**src/rtl/tour_pkg.sv**
```systemverilog
// Shared definitions for the tour command player and its benches.
// Contents: FSM state encoding, error-code enum, positive-ack byte, Knight
// opcode/heading constants and a helper that packs a Knight move command.
package tour_pkg;

  typedef logic [2:0] state_t;

  localparam state_t ST_IDLE      = 3'd0;
  localparam state_t ST_ISSUE     = 3'd1;
  localparam state_t ST_WAIT_SNT  = 3'd2;
  localparam state_t ST_WAIT_RESP = 3'd3;
  localparam state_t ST_NEXT      = 3'd4;
  localparam state_t ST_DONE      = 3'd5;
  localparam state_t ST_ERR       = 3'd6;

  typedef enum logic [1:0] {
    ERR_NONE    = 2'd0,
    ERR_NAK     = 2'd1,
    ERR_TIMEOUT = 2'd2
  } err_code_e;

  localparam logic [7:0] POS_ACK = 8'hA5;

  // Knight command layout: {opcode[3:0], heading[7:0], squares[3:0]}
  localparam logic [3:0]  OP_CAL     = 4'h2;
  localparam logic [3:0]  OP_MOVE    = 4'h4;
  localparam logic [3:0]  OP_MOVE_FF = 4'h5;
  localparam logic [15:0] CAL_GYRO   = 16'h2000;

  localparam logic [7:0] NORTH = 8'h00;
  localparam logic [7:0] WEST  = 8'h3F;
  localparam logic [7:0] SOUTH = 8'h7F;
  localparam logic [7:0] EAST  = 8'hBF;

  function automatic logic [15:0] knight_cmd(input logic [3:0] op, input logic [7:0] hdg,
                                             input logic [3:0] sq);
    return {op, hdg, sq};
  endfunction

endpackage

```
**src/rtl/tour_cmd_player_if.sv**
```systemverilog
// RemoteComm-style command handshake between the player and the UART side.
//   cmd      : command word (player -> RemoteComm)
//   snd_cmd  : one-cycle send strobe (player -> RemoteComm)
//   cmd_snt  : transmission finished (RemoteComm -> player)
//   resp_rdy : one-cycle response valid (RemoteComm -> player)
//   resp     : response byte (RemoteComm -> player)
interface tour_cmd_player_if #(
  parameter int unsigned CMD_W  = 16,
  parameter int unsigned RESP_W = 8
);
  logic [CMD_W-1:0]  cmd;
  logic              snd_cmd;
  logic              cmd_snt;
  logic              resp_rdy;
  logic [RESP_W-1:0] resp;

  modport master (output cmd, output snd_cmd, input cmd_snt, input resp_rdy, input resp);
  modport slave  (input cmd, input snd_cmd, output cmd_snt, output resp_rdy, output resp);
endinterface

```
**src/rtl/cmd_timeout_cnt.sv**
```systemverilog
// Clear/enable up-counter that flags expiry after LIMIT enabled cycles.
//   clk, rst_n : clock, async active-low reset
//   i_clr      : synchronous clear to 0 (wins over i_en)
//   i_en       : count enable
//   o_expire   : high while enabled and the count sits at LIMIT-1
module cmd_timeout_cnt #(
  parameter int unsigned LIMIT = 50000000
) (
  input  logic clk,
  input  logic rst_n,
  input  logic i_clr,
  input  logic i_en,
  output logic o_expire
);
  localparam int unsigned W = (LIMIT > 1) ? $clog2(LIMIT) : 1;
  localparam logic [W-1:0] LAST = W'(LIMIT - 1);

  logic [W-1:0] r_cnt;

  // Saturates at LAST so a late state change cannot wrap past expiry.
  always_ff @(posedge clk or negedge rst_n) begin
    if (!rst_n) begin
      r_cnt <= '0;
    end else if (i_clr) begin
      r_cnt <= '0;
    end else if (i_en && (r_cnt != LAST)) begin
      r_cnt <= r_cnt + 1'b1;
    end
  end

  assign o_expire = i_en && (r_cnt == LAST);
endmodule

```
**src/rtl/tour_cmd_player.sv**
```systemverilog
// Replays a stored list of Knight commands over the RemoteComm handshake,
// checking each response for a positive ack, with per-command timeout,
// bounded retry and abort.
//   clk, rst_n          : clock, async active-low reset
//   i_clr               : empty buffer and clear status (only when not busy)
//   i_wr_en, i_wr_data  : append a command (dropped while busy or full)
//   o_full, o_count     : buffer occupancy
//   i_start, i_abort    : begin playback from slot 0 / stop and go idle
//   rc                  : command/response handshake (master side)
//   o_busy, o_done, o_err, o_err_code, o_cur_idx : playback status
module tour_cmd_player
  import tour_pkg::*;
#(
  parameter int unsigned       DEPTH        = 32,
  parameter int unsigned       CMD_W        = 16,
  parameter int unsigned       RESP_W       = 8,
  parameter logic [RESP_W-1:0] ACK_VAL      = RESP_W'(POS_ACK),
  parameter int unsigned       TIMEOUT_CLKS = 50000000,
  parameter int unsigned       MAX_RETRY    = 2
) (
  input  logic                     clk,
  input  logic                     rst_n,
  input  logic                     i_clr,
  input  logic                     i_wr_en,
  input  logic [CMD_W-1:0]         i_wr_data,
  output logic                     o_full,
  output logic [$clog2(DEPTH):0]   o_count,
  input  logic                     i_start,
  input  logic                     i_abort,
  tour_cmd_player_if.master        rc,
  output logic                     o_busy,
  output logic                     o_done,
  output logic                     o_err,
  output logic [1:0]               o_err_code,
  output logic [$clog2(DEPTH)-1:0] o_cur_idx
);
  localparam int unsigned IW = $clog2(DEPTH);
  localparam int unsigned CW = IW + 1;
  localparam int unsigned RW = (MAX_RETRY > 0) ? $clog2(MAX_RETRY + 1) : 1;
  localparam logic [CW-1:0] DEPTH_C     = CW'(DEPTH);
  localparam logic [RW-1:0] MAX_RETRY_C = RW'(MAX_RETRY);

  state_t     r_state;
  logic [CMD_W-1:0] r_buf [DEPTH];
  logic [CW-1:0]    r_count;
  logic             r_full;
  logic [IW-1:0]    r_idx;
  logic [RW-1:0]    r_retry;
  logic             r_done;
  logic             r_err;
  err_code_e        r_err_code;
  logic [CMD_W-1:0] r_cmd;
  logic             r_snd;

  logic          w_idle_like;
  logic          w_busy;
  logic          w_clr_ok;
  logic          w_wr_ok;
  logic          w_last;
  logic          w_expire;
  logic [CW-1:0] w_count_nxt;

  assign w_idle_like = (r_state == ST_IDLE) || (r_state == ST_DONE) || (r_state == ST_ERR);
  assign w_busy      = !w_idle_like;
  assign w_clr_ok    = i_clr && w_idle_like;
  assign w_wr_ok     = i_wr_en && w_idle_like && !r_full && !i_clr;
  assign w_last      = ({1'b0, r_idx} == (r_count - 1'b1));

  always_comb begin
    w_count_nxt = r_count;
    if (w_clr_ok) begin
      w_count_nxt = '0;
    end else if (w_wr_ok) begin
      w_count_nxt = r_count + 1'b1;
    end
  end

  cmd_timeout_cnt #(
    .LIMIT (TIMEOUT_CLKS)
  ) u_tmo (
    .clk      (clk),
    .rst_n    (rst_n),
    .i_clr    (r_state == ST_ISSUE),
    .i_en     ((r_state == ST_WAIT_SNT) || (r_state == ST_WAIT_RESP)),
    .o_expire (w_expire)
  );

  // Command storage carries no reset; an empty count makes its contents moot.
  always_ff @(posedge clk) begin
    if (w_wr_ok) begin
      r_buf[r_count[IW-1:0]] <= i_wr_data;
    end
  end

  always_ff @(posedge clk or negedge rst_n) begin
    if (!rst_n) begin
      r_state    <= ST_IDLE;
      r_count    <= '0;
      r_full     <= 1'b0;
      r_idx      <= '0;
      r_retry    <= '0;
      r_done     <= 1'b0;
      r_err      <= 1'b0;
      r_err_code <= ERR_NONE;
      r_cmd      <= '0;
      r_snd      <= 1'b0;
    end else begin
      r_count <= w_count_nxt;
      r_full  <= (w_count_nxt == DEPTH_C);
      r_snd   <= 1'b0;
      if (i_abort && w_busy) begin
        r_state    <= ST_IDLE;
        r_done     <= 1'b0;
        r_err      <= 1'b0;
        r_err_code <= ERR_NONE;
      end else begin
        case (r_state)
          ST_IDLE, ST_DONE, ST_ERR: begin
            if (i_clr) begin
              r_state    <= ST_IDLE;
              r_done     <= 1'b0;
              r_err      <= 1'b0;
              r_err_code <= ERR_NONE;
              r_idx      <= '0;
            end else if (i_start) begin
              r_done     <= (r_count == '0);
              r_err      <= 1'b0;
              r_err_code <= ERR_NONE;
              r_idx      <= '0;
              r_retry    <= '0;
              r_state    <= (r_count == '0) ? ST_DONE : ST_ISSUE;
            end
          end
          ST_ISSUE: begin
            r_cmd   <= r_buf[r_idx];
            r_snd   <= 1'b1;
            r_state <= ST_WAIT_SNT;
          end
          ST_WAIT_SNT, ST_WAIT_RESP: begin
            // Progress events win over a same-cycle expiry.
            if ((r_state == ST_WAIT_SNT) && rc.cmd_snt) begin
              r_state <= ST_WAIT_RESP;
            end else if ((r_state == ST_WAIT_RESP) && rc.resp_rdy) begin
              if (rc.resp == ACK_VAL) begin
                r_state <= ST_NEXT;
              end else begin
                r_state    <= ST_ERR;
                r_err      <= 1'b1;
                r_err_code <= ERR_NAK;
              end
            end else if (w_expire) begin
              if (r_retry < MAX_RETRY_C) begin
                r_retry <= r_retry + 1'b1;
                r_state <= ST_ISSUE;
              end else begin
                r_state    <= ST_ERR;
                r_err      <= 1'b1;
                r_err_code <= ERR_TIMEOUT;
              end
            end
          end
          ST_NEXT: begin
            if (w_last) begin
              r_state <= ST_DONE;
              r_done  <= 1'b1;
            end else begin
              r_idx   <= r_idx + 1'b1;
              r_retry <= '0;
              r_state <= ST_ISSUE;
            end
          end
          default: r_state <= ST_IDLE;
        endcase
      end
    end
  end

  assign rc.cmd     = r_cmd;
  assign rc.snd_cmd = r_snd;

  assign o_full     = r_full;
  assign o_count    = r_count;
  assign o_busy     = w_busy;
  assign o_done     = r_done;
  assign o_err      = r_err;
  assign o_err_code = r_err_code;
  assign o_cur_idx  = r_idx;
endmodule

```
**src/flat_wrapper.sv**
```systemverilog
// flat-port wrapper written by rule: the top's interface ports become plain ports
module tour_cmd_player_flat import tour_pkg::*;
#(
  parameter int unsigned       DEPTH        = 32,
  parameter int unsigned       CMD_W        = 16,
  parameter int unsigned       RESP_W       = 8,
  parameter logic [RESP_W-1:0] ACK_VAL      = RESP_W'(POS_ACK),
  parameter int unsigned       TIMEOUT_CLKS = 50000000,
  parameter int unsigned       MAX_RETRY    = 2
)
  (clk, rst_n, i_clr, i_wr_en, i_wr_data, o_full, o_count, i_start, i_abort, o_busy, o_done, o_err, o_err_code, o_cur_idx, rc_cmd, rc_snd_cmd, rc_cmd_snt, rc_resp_rdy, rc_resp);
  tour_cmd_player_if #(.CMD_W(CMD_W), .RESP_W(RESP_W)) rc_i ();
  input  logic clk;
  input  logic rst_n;
  input  logic i_clr;
  input  logic i_wr_en;
  input  logic [CMD_W-1:0] i_wr_data;
  output logic o_full;
  output logic [$clog2(DEPTH):0] o_count;
  input  logic i_start;
  input  logic i_abort;
  output logic o_busy;
  output logic o_done;
  output logic o_err;
  output logic [1:0] o_err_code;
  output logic [$clog2(DEPTH)-1:0] o_cur_idx;
  output wire logic [$bits(rc_i.cmd)-1:0] rc_cmd;
  output wire logic [$bits(rc_i.snd_cmd)-1:0] rc_snd_cmd;
  input wire logic [$bits(rc_i.cmd_snt)-1:0] rc_cmd_snt;
  input wire logic [$bits(rc_i.resp_rdy)-1:0] rc_resp_rdy;
  input wire logic [$bits(rc_i.resp)-1:0] rc_resp;
  assign rc_cmd = rc_i.cmd;
  assign rc_snd_cmd = rc_i.snd_cmd;
  assign rc_i.cmd_snt = rc_cmd_snt;
  assign rc_i.resp_rdy = rc_resp_rdy;
  assign rc_i.resp = rc_resp;
  tour_cmd_player #(.DEPTH(DEPTH), .CMD_W(CMD_W), .RESP_W(RESP_W), .ACK_VAL(ACK_VAL), .TIMEOUT_CLKS(TIMEOUT_CLKS), .MAX_RETRY(MAX_RETRY)) u_core (.clk(clk), .rst_n(rst_n), .i_clr(i_clr), .i_wr_en(i_wr_en), .i_wr_data(i_wr_data), .o_full(o_full), .o_count(o_count), .i_start(i_start), .i_abort(i_abort), .rc(rc_i), .o_busy(o_busy), .o_done(o_done), .o_err(o_err), .o_err_code(o_err_code), .o_cur_idx(o_cur_idx));
endmodule
```
**config.mk**
```make
export PLATFORM = ihp-sg13g2
export DESIGN_NAME = tour_cmd_player_flat
export DESIGN_NICKNAME = d
export VERILOG_FILES = /design/src/rtl/tour_pkg.sv /design/src/rtl/tour_cmd_player_if.sv /design/src/rtl/cmd_timeout_cnt.sv /design/src/rtl/tour_cmd_player.sv /design/src/flat_wrapper.sv
export SDC_FILE = /design/constraint.sdc
export NUM_CORES = 1
export LEC_CHECK = 0
export BUFFER_PORTS_ARGS = -buffer_cell sg13g2_buf_2
export CORE_MARGIN = 20
export CORE_UTILIZATION = 55
export DETAILED_ROUTE_END_ITERATION = 6
export PLACE_DENSITY = 0.75
export SYNTH_ARGS = -nofsm -noshare
export SYNTH_HDL_FRONTEND = slang
export SYNTH_SLANG_ARGS = --single-unit
```
**constraint.sdc**
```tcl
create_clock -name clk -period 2.7 [get_ports clk]
set_input_delay 0.54 -clock clk [delete_from_list [all_inputs] [get_ports clk]]
set_output_delay 0.54 -clock clk [all_outputs]
set_load 0.1 [all_outputs]
```
==> impl_metrics.csv <==
group,metric,value,unit
sta,fin_crit_sh,84.2,%
synth,synth_comb_area_leader,"multiplexers",
final_layout,diodes,0,
critical_path,cp-end-kind,"register",
clock_network,tritoncts,"done",
routing,postRouteAntennaNets,0,
synth,synth_top_area_share,56.6,%
placement,io_buffers,65,
hold_path,whs_path_depth,2,
critical_path,required,2.91,ns
global_routing,antenna_found_initial,0,
routing,drtIter0Drc,773,
clock_network,cts_max_path_buffers,3,
outcome,violations,"fanout limit",
critical_path,worst_setup_path_start_kind,"register",
critical_path,critPathArrivalTime,2.49,ns
sta,max_slew.worst_pin.slew,0.579,ns
clock_network,cts_hold_buf,0,
synth,syn_inst,1861,
sta,relSlewSlack,76.9,%
critical_path,r2r_start,"u_core.r_state[0]$_DFFE_PN0P_",
sta,fmax,0.440,GHz
synth,synth_compound_area_share,1.40,%
sta,drv_fanout,1,
clock_network,clk_latency,0.34,ns
synth,yosysSeqAreaShare,56.6,%
outcome,outcome,"complete, but fails checks",
critical_path,cp_max_fo,8,
final_layout,final_util,65.5,%
critical_path,cp_slowest_cell,"nor2_1",
floorplan,die_y,341,um
floorplan,n_tap_cell,0,
clock_network,cts_root_buf,"buf_16",
global_routing,gr-total-overflow,0,
synth,ys_warn_count,1,
global_routing,grt_use_total,10.0,%
power_and_ir_drop,peakVddDrop,0.00663,V
synth,synthTopCellsByCount,"dfrbpq_1 (576), mux2_1 (523), mux4_1 (160)",
clock_network,post_cts_resized,0,
clock_network,clkTransAtPathRegs,0.02,ns
global_routing,grt_max_degree,17,
critical_path,rr_worst_depth,8,
hold_path,hp-class,"register to register",
critical_path,critical_path_buf_inv_count,2,
run,cap_viol_max_count,0,
floorplan,start_util,56.3,%
final_layout,drive_gt1_share,8.29,%
synth,yosysMostFrequentCell,"dfrbpq_1",
critical_path,crit_family,"simple AND/OR/NAND/NOR gates",
clock_network,htree_levels,4,
clock_network,postCtsSetupBuffers,0,
sta,report.final.hold_viol_count,0,
synth,syn_area,49900,um^2
power_and_ir_drop,p_per_area,448,nW/um^2
floorplan,core,88600,um^2
sta,setup_violations,0,
sta,slew_violations,0,
routing,first_pass_iters,5,
power_and_ir_drop,power,26.0,mW
clock_network,cts_sinks,576,
global_routing,grt_pass1_wl,134,mm
sta,clock_skew,0.0182,ns
placement,dp_hpwl,67.2,mm
final_layout,nNetsFinal,2583,
synth,synthFlopType,"dfrbpq_1",
floorplan,rows,78,
routing,num_vias,16000,
sta,setup_tns,0,ns
sta,fin_hold_ws,0.305,ns
floorplan,die_w,341,um
synth,yosysTopAreaCell,"dfrbpq_1",
critical_path,reg2reg_to,"u_core.r_buf[7][3]$_DFFE_PP_",
sta,rsz0062_at_grt,"false",
floorplan,boundaryPins,66,
synth,syn_area_per_cell,26.8,um^2
critical_path,r2r_slack,0.43,ns
synth,synthTopCellsByArea,"dfrbpq_1 (57%), mux2_1 (19%), mux4_1 (12%), buf_1 (1.6%), buf_4 (1.3%)",
synth,yosysUniqueCellTypes,36,
routing,wl_per_cell,35.0,um
synth,synthSimpleGateAreaFrac,4.62,%
synth,ys_seq_elements,576,
critical_path,crit_type,"register to register",
hold_path,min-delay-start,"u_core.rc.cmd[3]$_DFFE_PN0P_",
final_layout,n_fill_cell,3784,
routing,routed_wl,89.6,mm
critical_path,worstPathCellList,"buf_1, nor3_2, a21o_2, nand4_1, or2_1, nor2_1, buf_2, mux2_1",
floorplan,die-area,116000,um^2
hold_path,min_to,"u_core.rc.cmd[3]$_DFFE_PN0P_",
routing,drc,0,
global_routing,grt_pass1_vias,17400,
critical_path,max_stage_delay,0.47,ns
placement,gp_congestion,0.508,
routing,viasPerCell,6.27,
power_and_ir_drop,p_leak,2340,nW
sta,min_period,2.27,ns
synth,muxShareOfSynthArea,31.3,%
clock_network,numCtsBuffers,89,
final_layout,syn_to_final_growth,16.4,%
synth,synth-xor-area-share,0.844,%
[cell usage in the layout, fill, tap and decap left out, types with 9 or more instances in the layout]
cell type	instances
a21oi_1	42
mux4_1	160
buf_16	97
buf_1	212
buf_2	91
xnor2_1	9
nor2_1	77
nand2b_1	13
or2_1	9
nand4_1	22
nor3_1	14
mux2_1	523
o21ai_1	17
dfrbpq_1	576
nand3_1	17
and2_1	14
nor2b_1	32
xor2_1	20
inv_1	12
nand2_1	35
buf_4	10
tiehi	512
[flip-flops by register name, indices dropped and copies added, names as in the netlist]
signal	count
u_core.o_count	6
u_core.o_cur_idx	5
u_core.o_done	1
u_core.o_err	1
u_core.o_err_code	2
u_core.o_full	1
u_core.r_buf	512
u_core.r_retry	2
u_core.r_state	3
u_core.rc.cmd	16
u_core.rc.snd_cmd	1
u_core.u_tmo.r_cnt	26
[cells by family after synthesis]
kind of cell / count (synthesis)
xor gates and xnor gates: 29
muxes: 683
and+or+nand+nor: 257
buffers and inverters: 243
other: 1
DFF: 576
AOI/OAI and AO/OA: 72
[worst max path at each step]
stage / start / to / slack (ns) / depth (start not counted)
final: u_core.r_state[0]$_DFFE_PN0P_ / u_core.r_buf[7][3]$_DFFE_PP_ / 0.43 / 8
after global routing: u_core.r_state[0]$_DFFE_PN0P_ / u_core.r_buf[7][1]$_DFFE_PP_ / 0.34 / 8
after CTS: u_core.r_state[0]$_DFFE_PN0P_ / u_core.r_buf[7][12]$_DFFE_PP_ / 0.56 / 8
after detailed placement: i_wr_en / u_core.r_buf[7][3]$_DFFE_PP_ / 0.34 / 7
after global placement: i_wr_en / u_core.r_buf[7][4]$_DFFE_PP_ / 0.39 / 7
after floorplan: u_core.o_cur_idx[0]$_DFFE_PN0P_ / u_core.rc.cmd[0]$_DFFE_PN0P_ / 0.94 / 8
[worst register-to-register path, stage by stage, from the launching register on]
cell	delay, ns
dfrbpq_1	0.24
buf_1	0.15
nor3_2	0.08
a21o_2	0.11
nand4_1	0.39
or2_1	0.26
nor2_1	0.47
buf_2	0.27
mux2_1	0.18
[cell type report]
cell class              instances  area, um^2  area share (%)
repair buffers                318        2630            4.53
clock buffers                  97        4400            7.58
tie cells                     512        3720            6.40
multi-input cells            1041       19000            32.7
flip-flops and latches        576       28200            48.6
inverters                      13        72.6           0.125
[metal layers]
metal,GRT usage (%),routed length [um],up-vias
Metal2,24.1,47200,7516
Metal1,-,-,8232
Metal5,0,51,-
Metal4,0.0834,1660,6
Metal3,16.6,40600,284
[power by group]
group          internal, mW  total, mW  switching (mW)
logic                  2.95       5.38            2.43
clock network          5.21       7.78            2.56
registers              12.6       12.8           0.293
[stage by stage]
step / std cells / instance area [um^2] / setup slack, ns
after floorplan: 2372 / 53600 / 0.938
after global placement: 2460 / 53600 / 0.394
after detailed placement: 2460 / 53600 / 0.336
after CTS: 2557 / 58000 / 0.563
after global routing: 2557 / 58000 / 0.344
final: 2557 / 58000 / 0.426
Note: power is estimated with default switching activity, not from simulation.
